[src/rtl/dac_spi_receiver.sv]
// Serial DAC command receiver: oversamples CS_N/LDAC_N/DIN/SCLK in the clk domain,
// decodes dual-channel 16-bit frames into double-buffered 12-bit codes, and
// transfers input registers to the outputs on LDAC_N.
`timescale 1ns/1ps
module dac_spi_receiver #(
    parameter int FRAME_BITS  = 16,
    parameter int DATA_BITS   = 12,
    parameter int SYNC_STAGES = 2
) (
    input  logic                 clk,
    input  logic                 rst,
    input  logic                 dac_cs_n,
    input  logic                 dac_ldac_n,
    input  logic                 dac_din,
    input  logic                 dac_sclk,
    output logic [DATA_BITS-1:0] code_a,
    output logic [DATA_BITS-1:0] code_b,
    output logic                 active_a,
    output logic                 active_b,
    output logic [1:0]           cfg_a,
    output logic [1:0]           cfg_b,
    output logic                 frame_valid,
    output logic                 frame_error,
    output logic                 update
);

    localparam int CNT_W = $clog2(FRAME_BITS + 2);
    localparam int REG_W = DATA_BITS + 3;
    localparam int SET_W = $clog2(SYNC_STAGES + 2) + 1;
    localparam logic [CNT_W-1:0] CNT_FULL = CNT_W'(FRAME_BITS);
    localparam logic [CNT_W-1:0] CNT_MAX  = CNT_W'(FRAME_BITS + 1);
    // Chains plus the edge-detect register must hold real pin values before edges count.
    localparam logic [SET_W-1:0] SETTLE   = SET_W'(SYNC_STAGES + 1);

    typedef enum logic {S_IDLE, S_SHIFT} state_t;

    state_t r_state, w_state_nxt;

    logic [SYNC_STAGES-1:0] r_cs_sync, r_ldac_sync, r_sclk_sync, r_din_sync;
    logic                   r_cs_prev, r_ldac_prev, r_sclk_prev;
    logic [SET_W-1:0]       r_settle;
    logic                   r_armed;
    logic [FRAME_BITS-1:0]  r_shift;
    logic [CNT_W-1:0]       r_cnt;
    logic [REG_W-1:0]       r_in_a, r_in_b;

    logic w_cs, w_ldac, w_sclk, w_din;
    logic w_settled, w_cs_fall, w_cs_rise, w_ldac_fall, w_sclk_rise;
    logic w_start, w_end, w_good, w_bad, w_shift_en, w_xfer;
    logic [REG_W-1:0] w_word, w_in_a_nxt, w_in_b_nxt;

    assign w_cs   = r_cs_sync[SYNC_STAGES-1];
    assign w_ldac = r_ldac_sync[SYNC_STAGES-1];
    assign w_sclk = r_sclk_sync[SYNC_STAGES-1];
    assign w_din  = r_din_sync[SYNC_STAGES-1];

    assign w_settled   = (r_settle == SETTLE);
    assign w_cs_fall   = r_cs_prev & ~w_cs;
    assign w_cs_rise   = ~r_cs_prev & w_cs;
    assign w_ldac_fall = w_settled & r_ldac_prev & ~w_ldac;
    assign w_sclk_rise = ~r_sclk_prev & w_sclk;

    // Matched synchronizer chains, edge-detect history and post-reset arming.
    always_ff @(posedge clk or posedge rst) begin
        if (rst) begin
            r_cs_sync   <= '1;
            r_ldac_sync <= '1;
            r_sclk_sync <= '0;
            r_din_sync  <= '0;
            r_cs_prev   <= 1'b1;
            r_ldac_prev <= 1'b1;
            r_sclk_prev <= 1'b0;
            r_settle    <= '0;
            r_armed     <= 1'b0;
        end else begin
            r_cs_sync   <= {r_cs_sync[SYNC_STAGES-2:0],   dac_cs_n};
            r_ldac_sync <= {r_ldac_sync[SYNC_STAGES-2:0], dac_ldac_n};
            r_sclk_sync <= {r_sclk_sync[SYNC_STAGES-2:0], dac_sclk};
            r_din_sync  <= {r_din_sync[SYNC_STAGES-2:0],  dac_din};
            r_cs_prev   <= w_cs;
            r_ldac_prev <= w_ldac;
            r_sclk_prev <= w_sclk;
            if (!w_settled) begin
                r_settle <= r_settle + 1'b1;
            end
            // A frame may only start after CS_N has been seen high, so a select
            // already low when reset releases never opens a partial frame.
            if (w_settled && w_cs) begin
                r_armed <= 1'b1;
            end
        end
    end

    // Frame state register.
    always_ff @(posedge clk or posedge rst) begin
        if (rst) begin
            r_state <= S_IDLE;
        end else begin
            r_state <= w_state_nxt;
        end
    end

    // Frame next-state and frame-boundary decode.
    always_comb begin
        w_state_nxt = r_state;
        w_start     = 1'b0;
        w_end       = 1'b0;
        w_shift_en  = 1'b0;
        case (r_state)
            S_IDLE: begin
                if (r_armed && w_cs_fall) begin
                    w_state_nxt = S_SHIFT;
                    w_start     = 1'b1;
                end
            end
            S_SHIFT: begin
                if (w_cs_rise) begin
                    w_state_nxt = S_IDLE;
                    w_end       = 1'b1;
                end else begin
                    w_shift_en  = w_sclk_rise;
                end
            end
            default: w_state_nxt = S_IDLE;
        endcase
    end

    assign w_good = w_end & (r_cnt == CNT_FULL);
    assign w_bad  = w_end & (r_cnt != CNT_FULL);
    assign w_word = {r_shift[FRAME_BITS-2 -: 3], r_shift[DATA_BITS-1:0]};

    // Next input-register contents, so a transfer in the same cycle sees the new frame.
    always_comb begin
        w_in_a_nxt = r_in_a;
        w_in_b_nxt = r_in_b;
        if (w_good) begin
            if (r_shift[FRAME_BITS-1]) begin
                w_in_b_nxt = w_word;
            end else begin
                w_in_a_nxt = w_word;
            end
        end
    end

    // LDAC_N edge, or LDAC_N held low at the end of a good frame, triggers one transfer.
    assign w_xfer = w_ldac_fall | (w_good & ~w_ldac);

    // Shift register, bit counter, input/output registers and status pulses.
    always_ff @(posedge clk or posedge rst) begin
        if (rst) begin
            r_shift     <= '0;
            r_cnt       <= '0;
            r_in_a      <= '0;
            r_in_b      <= '0;
            code_a      <= '0;
            code_b      <= '0;
            active_a    <= 1'b0;
            active_b    <= 1'b0;
            cfg_a       <= 2'b00;
            cfg_b       <= 2'b00;
            frame_valid <= 1'b0;
            frame_error <= 1'b0;
            update      <= 1'b0;
        end else begin
            frame_valid <= w_good;
            frame_error <= w_bad;
            update      <= w_xfer;
            if (w_start) begin
                r_shift <= '0;
                r_cnt   <= '0;
            end else if (w_shift_en) begin
                r_shift <= {r_shift[FRAME_BITS-2:0], w_din};
                if (r_cnt != CNT_MAX) begin
                    r_cnt <= r_cnt + 1'b1;
                end
            end
            r_in_a <= w_in_a_nxt;
            r_in_b <= w_in_b_nxt;
            if (w_xfer) begin
                code_a   <= w_in_a_nxt[DATA_BITS-1:0];
                active_a <= w_in_a_nxt[DATA_BITS];
                cfg_a    <= w_in_a_nxt[DATA_BITS+2:DATA_BITS+1];
                code_b   <= w_in_b_nxt[DATA_BITS-1:0];
                active_b <= w_in_b_nxt[DATA_BITS];
                cfg_b    <= w_in_b_nxt[DATA_BITS+2:DATA_BITS+1];
            end
        end
    end

endmodule

[config.mk]
export PLATFORM = ihp-sg13g2
export DESIGN_NAME = dac_spi_receiver
export DESIGN_NICKNAME = d
export VERILOG_FILES = /design/src/rtl/dac_spi_receiver.sv
export SDC_FILE = /design/constraint.sdc
export NUM_CORES = 1
export LEC_CHECK = 0
export BUFFER_PORTS_ARGS = -buffer_cell sg13g2_buf_4
export CAP_MARGIN = 20
export CORE_AREA = 18 18 136 139
export CTS_CLUSTER_DIAMETER = 200
export DETAILED_ROUTE_END_ITERATION = 8
export DIE_AREA = 0 0 154 157
export MAX_ROUTING_LAYER = Metal4
export PLACE_DENSITY_LB_ADDON = 0.2
export SLEW_MARGIN = 20
export SYNTH_ARGS = -nofsm -noshare
export SYNTH_HDL_FRONTEND = slang
export SYNTH_SLANG_ARGS = --single-unit
[constraint.sdc]
create_clock -name clk -period 4 [get_ports clk]
set_input_delay 0.4 -clock clk [delete_from_list [all_inputs] [get_ports clk]]
set_output_delay 0.4 -clock clk [all_outputs]
set_load 0.05 [all_outputs]
Word level (Yosys, flattened, before mapping)
Index checks and enable logic that the tools add are counted.

operators by class
  add/subtract/negate cells = 2
  equality and inequality tests = 4
  mux-type cells = 17
  bitwise gates (word level) = 14
  reductions and logical operators = 5

operators with widths
  operator             number
  $mux 15              4
  $mux 16              2
  $mux 5               3
  $ne 5x5->1 const B   2
  $and 1x1->1          8
  $mux 1               7
  $add 5x1->5 const B  1
  $eq 5x5->1 const B   1
  $not 1->1            5
  $reduce_bool 2->1    2
  $add 3x1->3 const B  1
  $eq 3x2->1 const B   1
  $logic_and 1x1->1    2
  $pmux 1 s2           1
  $reduce_and 2->1     1
  $or 1x1->1           1

storage, ports and cells
  output and inout bits = 33
  register bits = 100
  word-level logic and storage cells = 65
  bits of input ports = 6

Longest topological paths before layout
Gate-level depths: netlist of run 1.

  depth in word-level cells = 7
  mapped depth = 7
  mapped depth without buffers = 4

Worst setup path before layout of run 1
Ideal clock, no wire load.

  kind = register to register
  from = register r_state
  to = register cfg_b[0]
  arrival = 1.006 ns
  period minus slack after synthesis = 1.144 ns
  slack = 2.856 ns
  cell stages (with the launch flop) = 8
  required time = 3.862 ns
  setup time = 0.138 ns
  path buffers = 3
  path through = dfrbpq_1 > nand3b_1 > nor4_2 > buf_8 > mux2_1 > buf_2 > buf_8 > a221oi_1

between the ends
  longest elaborated chain between the ends = 4
  elaborated cells between the ends (all ways) = 5
  classes of those cells = mux: 2; bitwise: 3

ends and longest elaborated chain
  what                    line  source
  start, declared         37    state_t r_state, w_state_nxt;
  start signal, assigned  99    r_state <= w_state_nxt;
  $mux 1 *                109   case (r_state)
  $and 1x1->1 *           128   assign w_good = w_end & (r_cnt == CNT_FULL);
  $and 1x1->1             146   assign w_xfer = w_ldac_fall | (w_good & ~w_ldac);
  $or 1x1->1              146
  end signal, assigned    185   cfg_b <= w_in_b_nxt[DATA_BITS+2:DATA_BITS+1];
  end, declared           21    output logic [1:0] cfg_b,

Every way passes the cells marked *; elsewhere a longest branch is shown, timed or not.
A chain may end at the register's enable or synchronous reset.

Worst setup path in the final report of run 1
  from = register r_state
  to = register code_b[4]

between the ends
  longest elaborated chain between the ends = 4
  elaborated cells between the ends (all ways) = 5
  classes of those cells = mux: 2; bitwise: 3

ends and longest elaborated chain
  what                  line  source
  $mux 1 *              109
  $and 1x1->1 *         128
  $and 1x1->1           146
  $or 1x1->1            146
  end signal, assigned  183   code_b <= w_in_b_nxt[DATA_BITS-1:0];
  end, declared         17    output logic [DATA_BITS-1:0] code_b,

Marks and branches as above.

==> results of run 1 <==
how the worst min path moves through the flow:
| stage | to | depth (start not counted) |
|---|---|---|
| floorplan | r_cs_sync[1] | 0 |
| global placement | r_din_sync[1] | 0 |
| detailed placement | r_cs_sync[1] | 0 |
| CTS | r_din_sync[0] | 1 |
| global route | r_din_sync[0] | 1 |
| finish | r_din_sync[0] | 1 |
cell type report:
cell class,count,area [um^2],share of cell area (%)
Inverter,88,479,5.05
Multi-Input combinational cell,229,2770,29.2
Clock buffer,17,392,4.13
Clock inverter,12,65.3,0.689
Sequential cell,100,4900,51.6
Timing Repair Buffer,83,878,9.26
power by group through the flow:
stage / logic [mW] / registers (mW) / clock network [mW]
final: 0.197 / 1.44 / 0.549
after global routing: 0.213 / 1.44 / 0.603
after CTS: 0.199 / 1.44 / 0.560
after detailed placement: 0.198 / 1.45 / 0
after global placement: 0.193 / 1.45 / 0
after floorplan: 0.0806 / 1.50 / 0
worst max-delay path: stages, from the launching register on:
cell	delay, ns
dfrbpq_1	0.22
nand3b_1	0.15
nor4_2	0.17
buf_1	0.21
buf_1	0.25
mux2_1	0.28
buf_1	0.18
a221oi_1	0.18
cells by family (layout without fill, tap and decap cells):
family	count (synthesis)	after routing
xor gates and xnor gates	2	2
muxes	63	63
and+or+nand+nor	79	79
buffers and inverters	118	200
DFF	100	100
AOI/OAI and AO/OA	85	85
layer usage:
layer / global-route usage [%] / share of wire, % / vias up
Metal4: 0.311 / 4.4 / 0
Metal3: 12.6 / 43 / 109
Metal2: 22.1 / 52 / 1495
Metal1: - / - / 1717
Metal5: - / 0 / -
synth_stat cells, types with 6 or more instances:
master / instances
a221oi_1: 30
buf_2: 10
buf_1: 14
a21oi_1: 35
buf_8: 6
nand2_1: 18
dfrbpq_1: 100
inv_1: 88
mux2_1: 63
nor2_1: 35
o21ai_1: 19
placed cells by master (no fill, tap or decap):
master and n:
nand2_1 18, nand3_1 1, nor4_1 1, and2_1 1, buf_8 16, nand3b_1 2
inv_1 100, nor2b_1 4, o21ai_1 19, nand4_1 2, or2_1 3, nor4_2 1
a21o_1 1, nand2_2 1, dfrbpq_1 100, nor2_2 1, and3_1 1, or4_1 1
xnor2_1 2, buf_1 45, a221oi_1 30, a21oi_1 35, or3_1 1, nor2_1 35
buf_4 39, nor3_1 2, mux2_1 63, nand2b_1 4
through the flow:
| step | util (%) | power (mW) |
|---|---|---|
| floorplan | - | 1.58 |
| global placement | 65.5 | 1.64 |
| detailed placement | 65.5 | 1.65 |
| CTS | 68.8 | 2.20 |
| global route | 68.8 | 2.26 |
| finish | 68.8 | 2.18 |
flip-flops by register name, summed over array words and instances, names as in the netlist, 2 cells and up:
name         flops
r_cs_sync        2
cfg_b            2
r_in_b          15
code_a          12
code_b          12
r_in_a          15
cfg_a            2
r_sclk_sync      2
r_din_sync       2
r_cnt            5
r_ldac_sync      2
r_shift         16
r_settle         3
==> results.md, run 1 <==
Global routing:
- Global routing finished with a remaining overflow of 0.
- The initial antenna violation count is 0.
- The first global-routing pass estimated 23.1 mm of wire.
- The number of global-route vias before repair is 3456.
- Entering global routing, the biggest net connects 17 pins.
- The global routing usage summed across all routing layers is 11.8%.

Synth:
- By area, the combinational part of the netlist is dominated by multiplexers.
- The number of instances in the synthesized netlist is between 400 and 500.
- The mean cell area of the mapped netlist is ~19 um^2.
- In the synthesized netlist the dominant register cell turns out to be dfrbpq_1.
- The warning count from the yosys run is 1.
- The xor and xnor fraction of the mapped netlist area is 0.342%.
- Summing the areas of all compound-gate instances in the mapped netlist gives 11.1% of the synthesized area.
- The distinct cell type count of the synthesized netlist is 28.
- When the netlist entered floorplanning its net count stood at 453.
- The flip-flop and latch count after synthesis is 100.
- The share of synthesized cell area in and, or, nand and nor gates is between 7 and 8%.
- By area the synthesized netlist is led by dfrbpq_1, mux2_1, inv_1.
- The netlist area before placement is approximately 8500 um^2.
- The top-area cell type share of the netlist area is between 50% and 60%.
- Measured against the total synthesized area, the mux share comes to 13.5%.
- The largest total area in the synthesized netlist belongs to dfrbpq_1.
- The fraction of the yosys area taken by sequential cells is 57.7%.

Clock network:
- The tree built by TritonCTS fans out to 100 sinks.
- The clock buffer count from CTS is 17.
- The post-cts repair resize count is 0.
- The clock-pin slew on the worst setup and hold paths is about 0.040 ns.
- At the later pin of the worst-skew pair, clock insertion delay measures 0.34 ns.
- The clock root buffer master is buf_4.
- TritonCTS built the clock tree.
- The post-CTS repair timing setup buffer count is 0.
- In this run, post-CTS hold repair placed 0 buffers.
- Counting along the longest clock path gives a buffer depth of 2.
- The H-tree was split into 4 levels.

Finish:
- The repair_antennas step left the layout with diodes totalling 0.
- The final layout contains between 500 and 600 nets.
- The finished cells cover 9490 um^2.
- In the final layout, the share of cells above drive strength 1 is 11.0%.
- The synthesis-to-finish area growth is 11.8%.
- The final standard cell count with taps included and fillers excluded is 529.
- The layout has 632 filler cells.

Drt:
- For this block, wires on Metal2 add up to 7.40 mm.
- The routed design uses 629 um of Metal4 wire.
- Dividing the detail-routed via count by the number of cells gives 6.28.
- The total via count in the routed design is approximately 3300.
- Dividing the detail-routed wire length by the instance count gives roughly 27 um.
- The detail route stage leaves a number of antenna-violating nets equal to 0.
- The routed design has approximately 14 mm of wire.
- The detailed router's first-iteration violation count is 205.
- The routed length on Metal3 is between 6 and 7 mm.
- The first detailed-routing pass ran for 4 iterations.
- The detailed-route DRC error count is 0.

Floorplan:
- The number of core rows is 31.
- The core box area is 13800 um^2.
- The die is 157 um tall.
- The number of placed I/O pins is 39.
- For this configuration, the core starts out at a cell density of 61.6%.
- The full die area is 24200 um^2.
- The floorplan die width is between 150 and 200 um.
- The total number of tap cells is 0.

Power:
- The maximum resistive drop on vdd is 2.67 mV.
- Combinational logic burns 9.0% of the power.
- In this run the static leakage power is 327 nW.
- Cell internal power was estimated by the tool at 1.79 mW.
- The switching power is 0.394 mW.
- Dividing total power by cell area gives a power density of between 200 and 250 nW/um^2.
- Of the total power, the clock network draws between 20% and 30%.
- The share of power burned in registers is 65.8%.
- Of the total power, the share spent switching nets is a little under a fifth.

Timing:
- The max-fanout violation count came to 1.
- Setup slack closes at 2.21 ns.
- Counting I/O delays and the setup requirement, the final critical path takes 1.79 ns.
- At the pin with the least slew margin, the transition time is 0.502 ns.
- The part of the cycle the worst path needs is ~45%.
- Setup repair after global routing left no endpoint under its margin.
- The final count of pins violating max slew came to 0.
- On the final layout, the worst clock skew is 0.00484 ns.
- The timing-limited maximum frequency is between 0.5 and 0.6 GHz.
- In this run the tightest slew margin relative to its limit is 80.0%.
- The summed negative setup slack over all endpoints is 0 ns.
- The number of hold violations in the final report is 0.
- Hold is met by 0.153 ns.
- Setup violations remaining at the end of the flow were counted as 0.

Place:
- The worst slack after detailed placement is 2.23 ns.
- The count of port buffers added during placement is 38.
- The placed cell area is around 9000 um^2.
- Summed over all nets, the half-perimeter wirelength after detailed placement is 10.6 mm.
- Routability-driven placement finished with a final weighted congestion of 0.571.
- In this run, placement finished with an instance count of 500.

Setup path:
- STA puts the critical path data required time at 4.18 ns.
- The start point of the critical path is r_state.
- The capture point of the critical path is code_b[4].
- The endpoint of the worst-slack reg-to-reg timing path is code_b[4].
- The type of destination of the critical path is a flop.
- The worst reg-to-reg path cell count is 7.
- The setup slack of the most critical reg-to-reg path is 2.21 ns.
- The worst flop-to-flop path startpoint is r_state.
- STA puts the critical path data arrival time at slightly below 2 ns.
- The critical setup path kind is flop to flop.
- The startpoint class of the critical path is a flop.
- Of all nets on the critical path, the largest fanout is 8.

Worst hold path:
- The start point of the worst hold path is dac_din.
- The class of the tightest hold or removal check is primary input to flop.

Flow run:
- Across the run, the number of max-cap violations was 0.

Outcome:
- The checks that failed: fanout limit.
- The flow ran to the end, but the final reports show violations.
(Power assumes the default switching activity.)
==> run 2, diff against run 1 <==
- CORE_AREA: 18 18 136 139 -> 18 18 146 149
- DIE_AREA: 0 0 154 157 -> 0 0 164 167
- clock period: 4 -> 1.5 ns (I/O delays scaled with it)
==> results.md, run 2 (synthesis gave the netlist of run 1 again) <==
Outcome:
- The run finished, with violations left.
- The final reports fail on fanout limit.

Power:
- The cell area power density was 601 nW/um^2 (+160%).
- The leakage power of the design came to 478 nW (+46%).
- The total chip power is 5.84 mW (+170%).
- The maximum resistive drop on vdd came to 23.4 mV (+780%).

Floorplan:
- The total number of tap cells is 0 (unchanged).
- The floorplan die width was 164 um (+6.5%).
- The number of core rows came to 34 (+9.7%).
- The die extent in y is 167 um (+6.4%).
- The initial core utilization is 51.7% (-9.9 points).
- The full die area is 27400 um^2 (+13%).
- The core box area is 16400 um^2 (+19%).
- The number of placed I/O pins is 39 (unchanged).

Setup path:
- STA classifies the critical path endpoint as a flop.
- The count of buffer and inverter cells on the critical path is 3 (unchanged).
- The endpoint arrival time on the critical path is 1.57 ns (-0.40 ns).
- The critical path data required time came to 1.70 ns (-2.48 ns).
- The largest fanout of any net on the critical path is 7 (-1).
- The signal on the critical path passes through nand3b_1 -> nor4_2 -> buf_8 -> buf_1 -> buf_4 -> mux2_1 -> a221oi_1.
- The worst setup path is launched from a flop.
- The critical path in this run is classified as flop to flop.
- The largest incremental delay on the critical path came to 0.21 ns (-0.07 ns).
- Among cell families on the critical path, the largest total delay comes from buffers and inverters.
- The largest individual stage delay along the critical path comes from the cell nor4_2.

Flow run:
- The number of maximum-capacitance violations is 0 (unchanged).

Place:
- The count of port buffers added during placement is 38 (unchanged).
- The placed cell area is 9170 um^2 (+1.5%).
- The half-perimeter wire length after placement is 10.1 mm (-4.5%).
- The final weighted congestion in routability-driven placement is 0.566 (-0.93%).
- The worst slack after detailed placement came to 0.0931 ns (-2.14 ns).

Finish:
- The library cell used most frequently in the layout, excluding fill and tap cells, is dfrbpq_1.
- The register with the most flip-flops in the final layout is r_shift.
- The layout filler cell count is 850 (+34%).
- The final antenna diode count is 0 (unchanged).
- From synthesis to final layout, the design area changed by 14.5%.
- The number of nets in the final layout is 543 (+3.4%).
- The top cell types in the final layout, fill and taps aside, are dfrbpq_1, inv_1, mux2_1, buf_1, buf_4.
- The final design area excluding fillers is 9720 um^2 (+2.4%).
- The flip-flop count of the largest register, all copies and words added is 16 (unchanged).
- The share of cells above drive strength 1 is 13.5% (+2.6 points).
- The post-layout utilization of the core is 59.2% (-9.6 points).
- The largest registers in the layout are r_shift (16), r_in_a (15), r_in_b (15).

Timing:
- The transition time at the pin with the least slew margin is 0.242 ns (-0.259 ns).
- The summed negative setup slack over all endpoints is 0 ns (unchanged).
- The final count of pins violating max slew came to 0 (unchanged).
- The total of endpoints with negative setup slack in the final report is 0 (unchanged).
- The timing-limited maximum frequency is 0.728 GHz (+30%).
- The shortest clock period the worst path allows after layout is 1.37 ns (-0.414 ns).
- The final worst clock skew was 0.00591 ns (+0.00107 ns).
- The number of hold violations in the final report is 0 (unchanged).
- The max-fanout violation count was 1 (unchanged).
- The part of the cycle the worst path needs was 91.6% (+47 points).
- The worst slew margin relative to its limit is 90.3% (+10 points).
- Setup repair after global routing left no endpoint under its margin.
- The post-route worst setup slack is 0.126 ns (-2.09 ns).

Drt:
- The length of routed Metal4 wiring came to 234 um (-63%).
- The detailed router's first-iteration violation count was 169 (-18%).
- The number of iterations in the first detailed-routing pass is 4 (unchanged).
- The routed length on Metal3 came to 5.99 mm (-2.0%).
- The routed length on Metal2 is 7.47 mm (+0.89%).
- The total via count in the routed design is 3274 (-1.4%).
- The total wire length after detailed routing is 13.7 mm (-3.2%).
- The average vias per placed instance came to 5.99 (-4.7%).
- The remaining antenna violation count is 0 (unchanged).
- The detailed-route DRC error count was 0 (unchanged).
- The average detailed-routed wire length per instance is 25.0 um (-6.4%).

Clock network:
- The clock insertion delay at the later pin of the skew report is 0.34 ns (about the same).
- The clock-pin slew on the worst setup and hold paths is 0.04 ns (about the same).
- The clock root buffer master is buf_4.
- TritonCTS built the clock tree.
- The clock buffer count from CTS is 17 (unchanged).
- The clock net sink count is 100 (unchanged).
- The H-tree depth is 4 (unchanged).
- The deepest clock path buffer count is 2 (unchanged).

Global routing:
- The number of global-route vias before repair is 3516 (+1.7%).
- The initial antenna violation count is 0 (unchanged).
- The pin count of the biggest net entering global routing is 17 (unchanged).
- The total grt overflow was 0 (unchanged).
- The first-pass GRT wire length is 22.4 mm (-2.9%).
- The global routing usage summed across all routing layers is 9.81% (-2.0 points).

Worst hold path:
- The worst hold path belongs to the class primary input to async pin.
[run 2: final cells by class]
type / instances / area [um^2] / share of cell area [%]
clock buffers: 17 / 392 / 4.03
clock inverters: 12 / 65.3 / 0.672
inverters: 88 / 481 / 4.95
multi-input cells: 229 / 2770 / 28.5
flip-flops and latches: 100 / 4900 / 50.4
repair buffers: 101 / 1110 / 11.4
[run 2: final timing paths]
path                           startpoint        endpoint  slack, ns  cells past startpoint
max                          r_cs_sync[1]       code_b[7]       0.13                      7
max reg2reg                  r_cs_sync[1]       code_b[7]       0.13                      7
min                                   rst      r_in_a[11]       0.08                      2
min in group clk           r_ldac_sync[0]  r_ldac_sync[1]       0.20                      0
min reg2reg                r_ldac_sync[0]  r_ldac_sync[1]       0.20                      0
max in group asynchronous             rst       r_in_b[0]       0.95                      4
[run 2: where the power goes]
group	internal, mW	switching, mW
registers	3.74	0.0813
clock network	0.829	0.658
logic	0.209	0.321
[run 2: metrics by stage]
stage | std cells | hold WS, ns
3_3_place_gp | 513 | 0.186
5_1_grt | 547 | 0.0746
4_1_cts | 546 | 0.0735
6_report | 547 | 0.0835
3_5_place_dp | 513 | 0.185
2_1_floorplan | 447 | 0.182
[run 2: what timing repair did]
action | 4_1_cts | 5_1_grt
gates resized for setup | 0 | 5
setup buffers | 0 | 1
endpoints found under the hold margin | 4 | 0
endpoints found under the setup margin | 0 | 13
hold buffers | 4 | 0
[run 2: routing by layer]
metal   track usage [%]  share of wire, %
Metal3             11.2                44
Metal5                -                 0
Metal2             17.8                55
Metal4                0               1.7
[run 2: worst register-to-register path: cells and delay by family (launching register included)]
| family | cells | stage delay [ns] |
|---|---|---|
| multiplexers | 1 | 0.17 |
| buffers and inverters | 3 | 0.43 |
| AND/OR/NAND/NOR | 2 | 0.36 |
| flip-flops | 1 | 0.20 |
| AO/OA/AOI/OAI | 1 | 0.08 |
==> run 3, diff against run 2 <==
- CORE_AREA: 18 18 146 149 -> 18 18 145 148
- CTS_BUF_LIST: unset -> sg13g2_buf_4 sg13g2_buf_8
- DIE_AREA: 0 0 164 167 -> 0 0 163 166
==> results.md, run 3 (synthesis gave the netlist of run 1 again) <==
Outcome:
- The flow ran to the end, but the final reports show violations.
- The checks that failed: fanout limit.

Power:
- The total chip power came to 5.84 mW (about the same).
- The leakage power of the design is 471 nW (-1.3%).
- The maximum resistive drop on vdd is 6.94 mV (-70%).
- The cell area power density was 602 nW/um^2 (+0.15%).

Drt:
- The total wire length after detailed routing came to 13.8 mm (+0.78%).
- The average vias per placed instance is 5.95 (-0.61%).
- The detailed router's first-iteration violation count is 170 (+0.59%).
- The average detailed-routed wire length per instance is 25.1 um (+0.41%).
- The number of iterations in the first detailed-routing pass is 4 (unchanged).
- The detailed-route DRC error count is 0 (unchanged).
- The remaining antenna violation count was 0 (unchanged).
- The total via count in the routed design is 3266 (-0.24%).

Global routing:
- The number of global-route vias before repair came to 3538 (+0.63%).
- The first-pass GRT wire length is 22.9 mm (+2.4%).
- The global routing usage summed across all routing layers is 10.1% (+0.29 points).
- The initial antenna violation count came to 0 (unchanged).
- The total grt overflow is 0 (unchanged).
- The pin count of the biggest net entering global routing came to 17 (unchanged).

Finish:
- The library cells used most frequently in the layout, excluding fill and tap cells, are dfrbpq_1, inv_1, mux2_1, buf_1, buf_4.
- The flip-flop count of the largest register, all copies and words added is 16 (unchanged).
- The final antenna diode count came to 0 (unchanged).
- Ranked by flip-flop count, first place goes to r_shift.
- The layout filler cell count came to 826 (-2.8%).
- The area of combinational cells with multiple inputs is 2770 um^2 (unchanged).
- The area occupied by registers is 4900 um^2 (unchanged).
- The final standard cell count with taps included and fillers excluded is 549 (+0.37%).
- The largest registers in the layout are r_shift (16), r_in_a (15), r_in_b (15).
- The share of cells above drive strength 1 is 12.2% (-1.3 points).
- The number of nets in the final layout is 545 (+0.37%).
- The area growth from synthesis to layout is 14.3%.
- The post-layout utilization of the core is 59.5% (+0.30 points).
- The library cell used most frequently in the layout, excluding fill and tap cells, is dfrbpq_1.

Timing:
- The total of endpoints with negative setup slack in the final report is 0 (unchanged).
- The part of the cycle the worst path needs is 92.9% (+1.3 points).
- The final count of pins violating max slew is 0 (unchanged).
- The shortest clock period the worst path allows after layout is 1.39 ns (+0.0198 ns).
- The worst slew margin relative to its limit is 91.2% (+0.88 points).
- The post-route worst setup slack was 0.106 ns (-0.0198 ns).
- The number of hold violations in the final report is 0 (unchanged).
- The transition time at the pin with the least slew margin is 0.220 ns (-0.0220 ns).
- Setup repair after global routing left no endpoint under its margin.
- The summed negative setup slack over all endpoints is 0 ns (unchanged).
- The max-fanout violation count is 1 (unchanged).
- The timing-limited maximum frequency is 0.717 GHz (-1.4%).
- The final worst clock skew is 0.00525 ns (-0.000661 ns).

Setup path:
- The largest fanout of any net on the critical path is 8 (+1).
- The endpoint arrival time on the critical path is 1.61 ns (+0.04 ns).
- The critical setup path kind is flop to flop.
- STA classifies the critical path endpoint as a flop.
- The critical path data required time is 1.72 ns (+0.02 ns).
- The critical path starts at r_state.
- The worst setup path is launched from a flop.
- The startpoint identified for the worst register-to-register timing path is r_state.

Floorplan:
- The core box area is 16300 um^2 (-0.75%).
- The die extent in y is 166 um (-0.60%).
- The total number of tap cells is 0 (unchanged).
- The floorplan die width is 163 um (-0.61%).
- The number of placed I/O pins is 39 (unchanged).
- The number of core rows came to 34 (unchanged).
- The full die area is 27100 um^2 (-1.2%).
- The initial core utilization was 52.1% (+0.39 points).

Worst hold path:
- The class of the tightest hold or removal check is primary input to async pin.

Place:
- The worst slack after detailed placement is 0.0840 ns (-0.00911 ns).
- The half-perimeter wire length after placement is 10.5 mm (+3.5%).
- The count of port buffers added during placement is 38 (unchanged).
- The number of placed instances with taps included was 516 (+0.58%).
- The final weighted congestion in routability-driven placement is 0.557 (-1.5%).

Clock network:
- TritonCTS built the clock tree.
- The post-CTS repair timing setup buffer count is 0 (unchanged).
- The deepest clock path buffer count is 2 (unchanged).
- The clock net sink count came to 100 (unchanged).
- The clock root buffer master is buf_4.
- The clock insertion delay at the later pin of the skew report is 0.34 ns (about the same).
- The clock-pin slew on the worst setup and hold paths is 0.04 ns (about the same).
- The clock buffer count from CTS is 17 (unchanged).
- The H-tree depth came to 4 (unchanged).

Flow run:
- The number of maximum-capacitance violations is 0 (unchanged).
-- run 3: per-stage QoR --
step / area, um^2 / hold WS, ns
final: 9690 / 0.0897
after global routing: 9690 / 0.0753
after CTS: 9690 / 0.0849
after detailed placement: 9160 / 0.186
after global placement: 9160 / 0.186
after floorplan: 8490 / 0.182
-- run 3: final cells by class --
class,instances,share of cell area [%]
Timing Repair Buffer,103,11.2
Multi-Input combinational cell,229,28.6
Sequential cell,100,50.5
Inverter,88,4.96
Clock inverter,12,0.674
Clock buffer,17,4.04
-- run 3: final timing paths --
kind                       depth (start not counted)  slack (ns)             end
max                                                6        0.11       r_in_a[5]
min                                                2        0.09      r_in_a[13]
max reg2reg                                        6        0.11       r_in_a[5]
min reg2reg                                        0        0.20  r_sclk_sync[1]
max in group asynchronous                          4        0.91       code_b[0]
min in group clk                                   0        0.20  r_sclk_sync[1]
-- run 3: repair_timing --
item / CTS / global route
resized for setup: 0 / 3
hold endpoints to repair: 4 / 0
endpoints found under the setup margin: 0 / 3
hold buffers: 4 / 0
-- run 3: power breakdown --
part	switching, mW	total, mW	internal, mW
Sequential	0.0818	3.82	3.74
Combinational	0.324	0.534	0.210
Clock	0.647	1.48	0.829
Total	1.05	5.84	4.78
-- run 3: routing by layer --
metal | wire, um | up-vias | global-route usage, %
Metal5 | 0 | - | -
Metal4 | 228 | 0 | 0
Metal3 | 6010 | 42 | 11.5
Metal2 | 7550 | 1466 | 18.5
Metal1 | - | 1758 | -
-- run 3: worst max-delay path, cell delays in order, from the launching register on --
cell      delay [ns]
dfrbpq_1        0.21
nand3b_1        0.14
nor4_2          0.18
buf_4           0.18
and2_1          0.14
buf_1           0.21
mux2_1          0.21
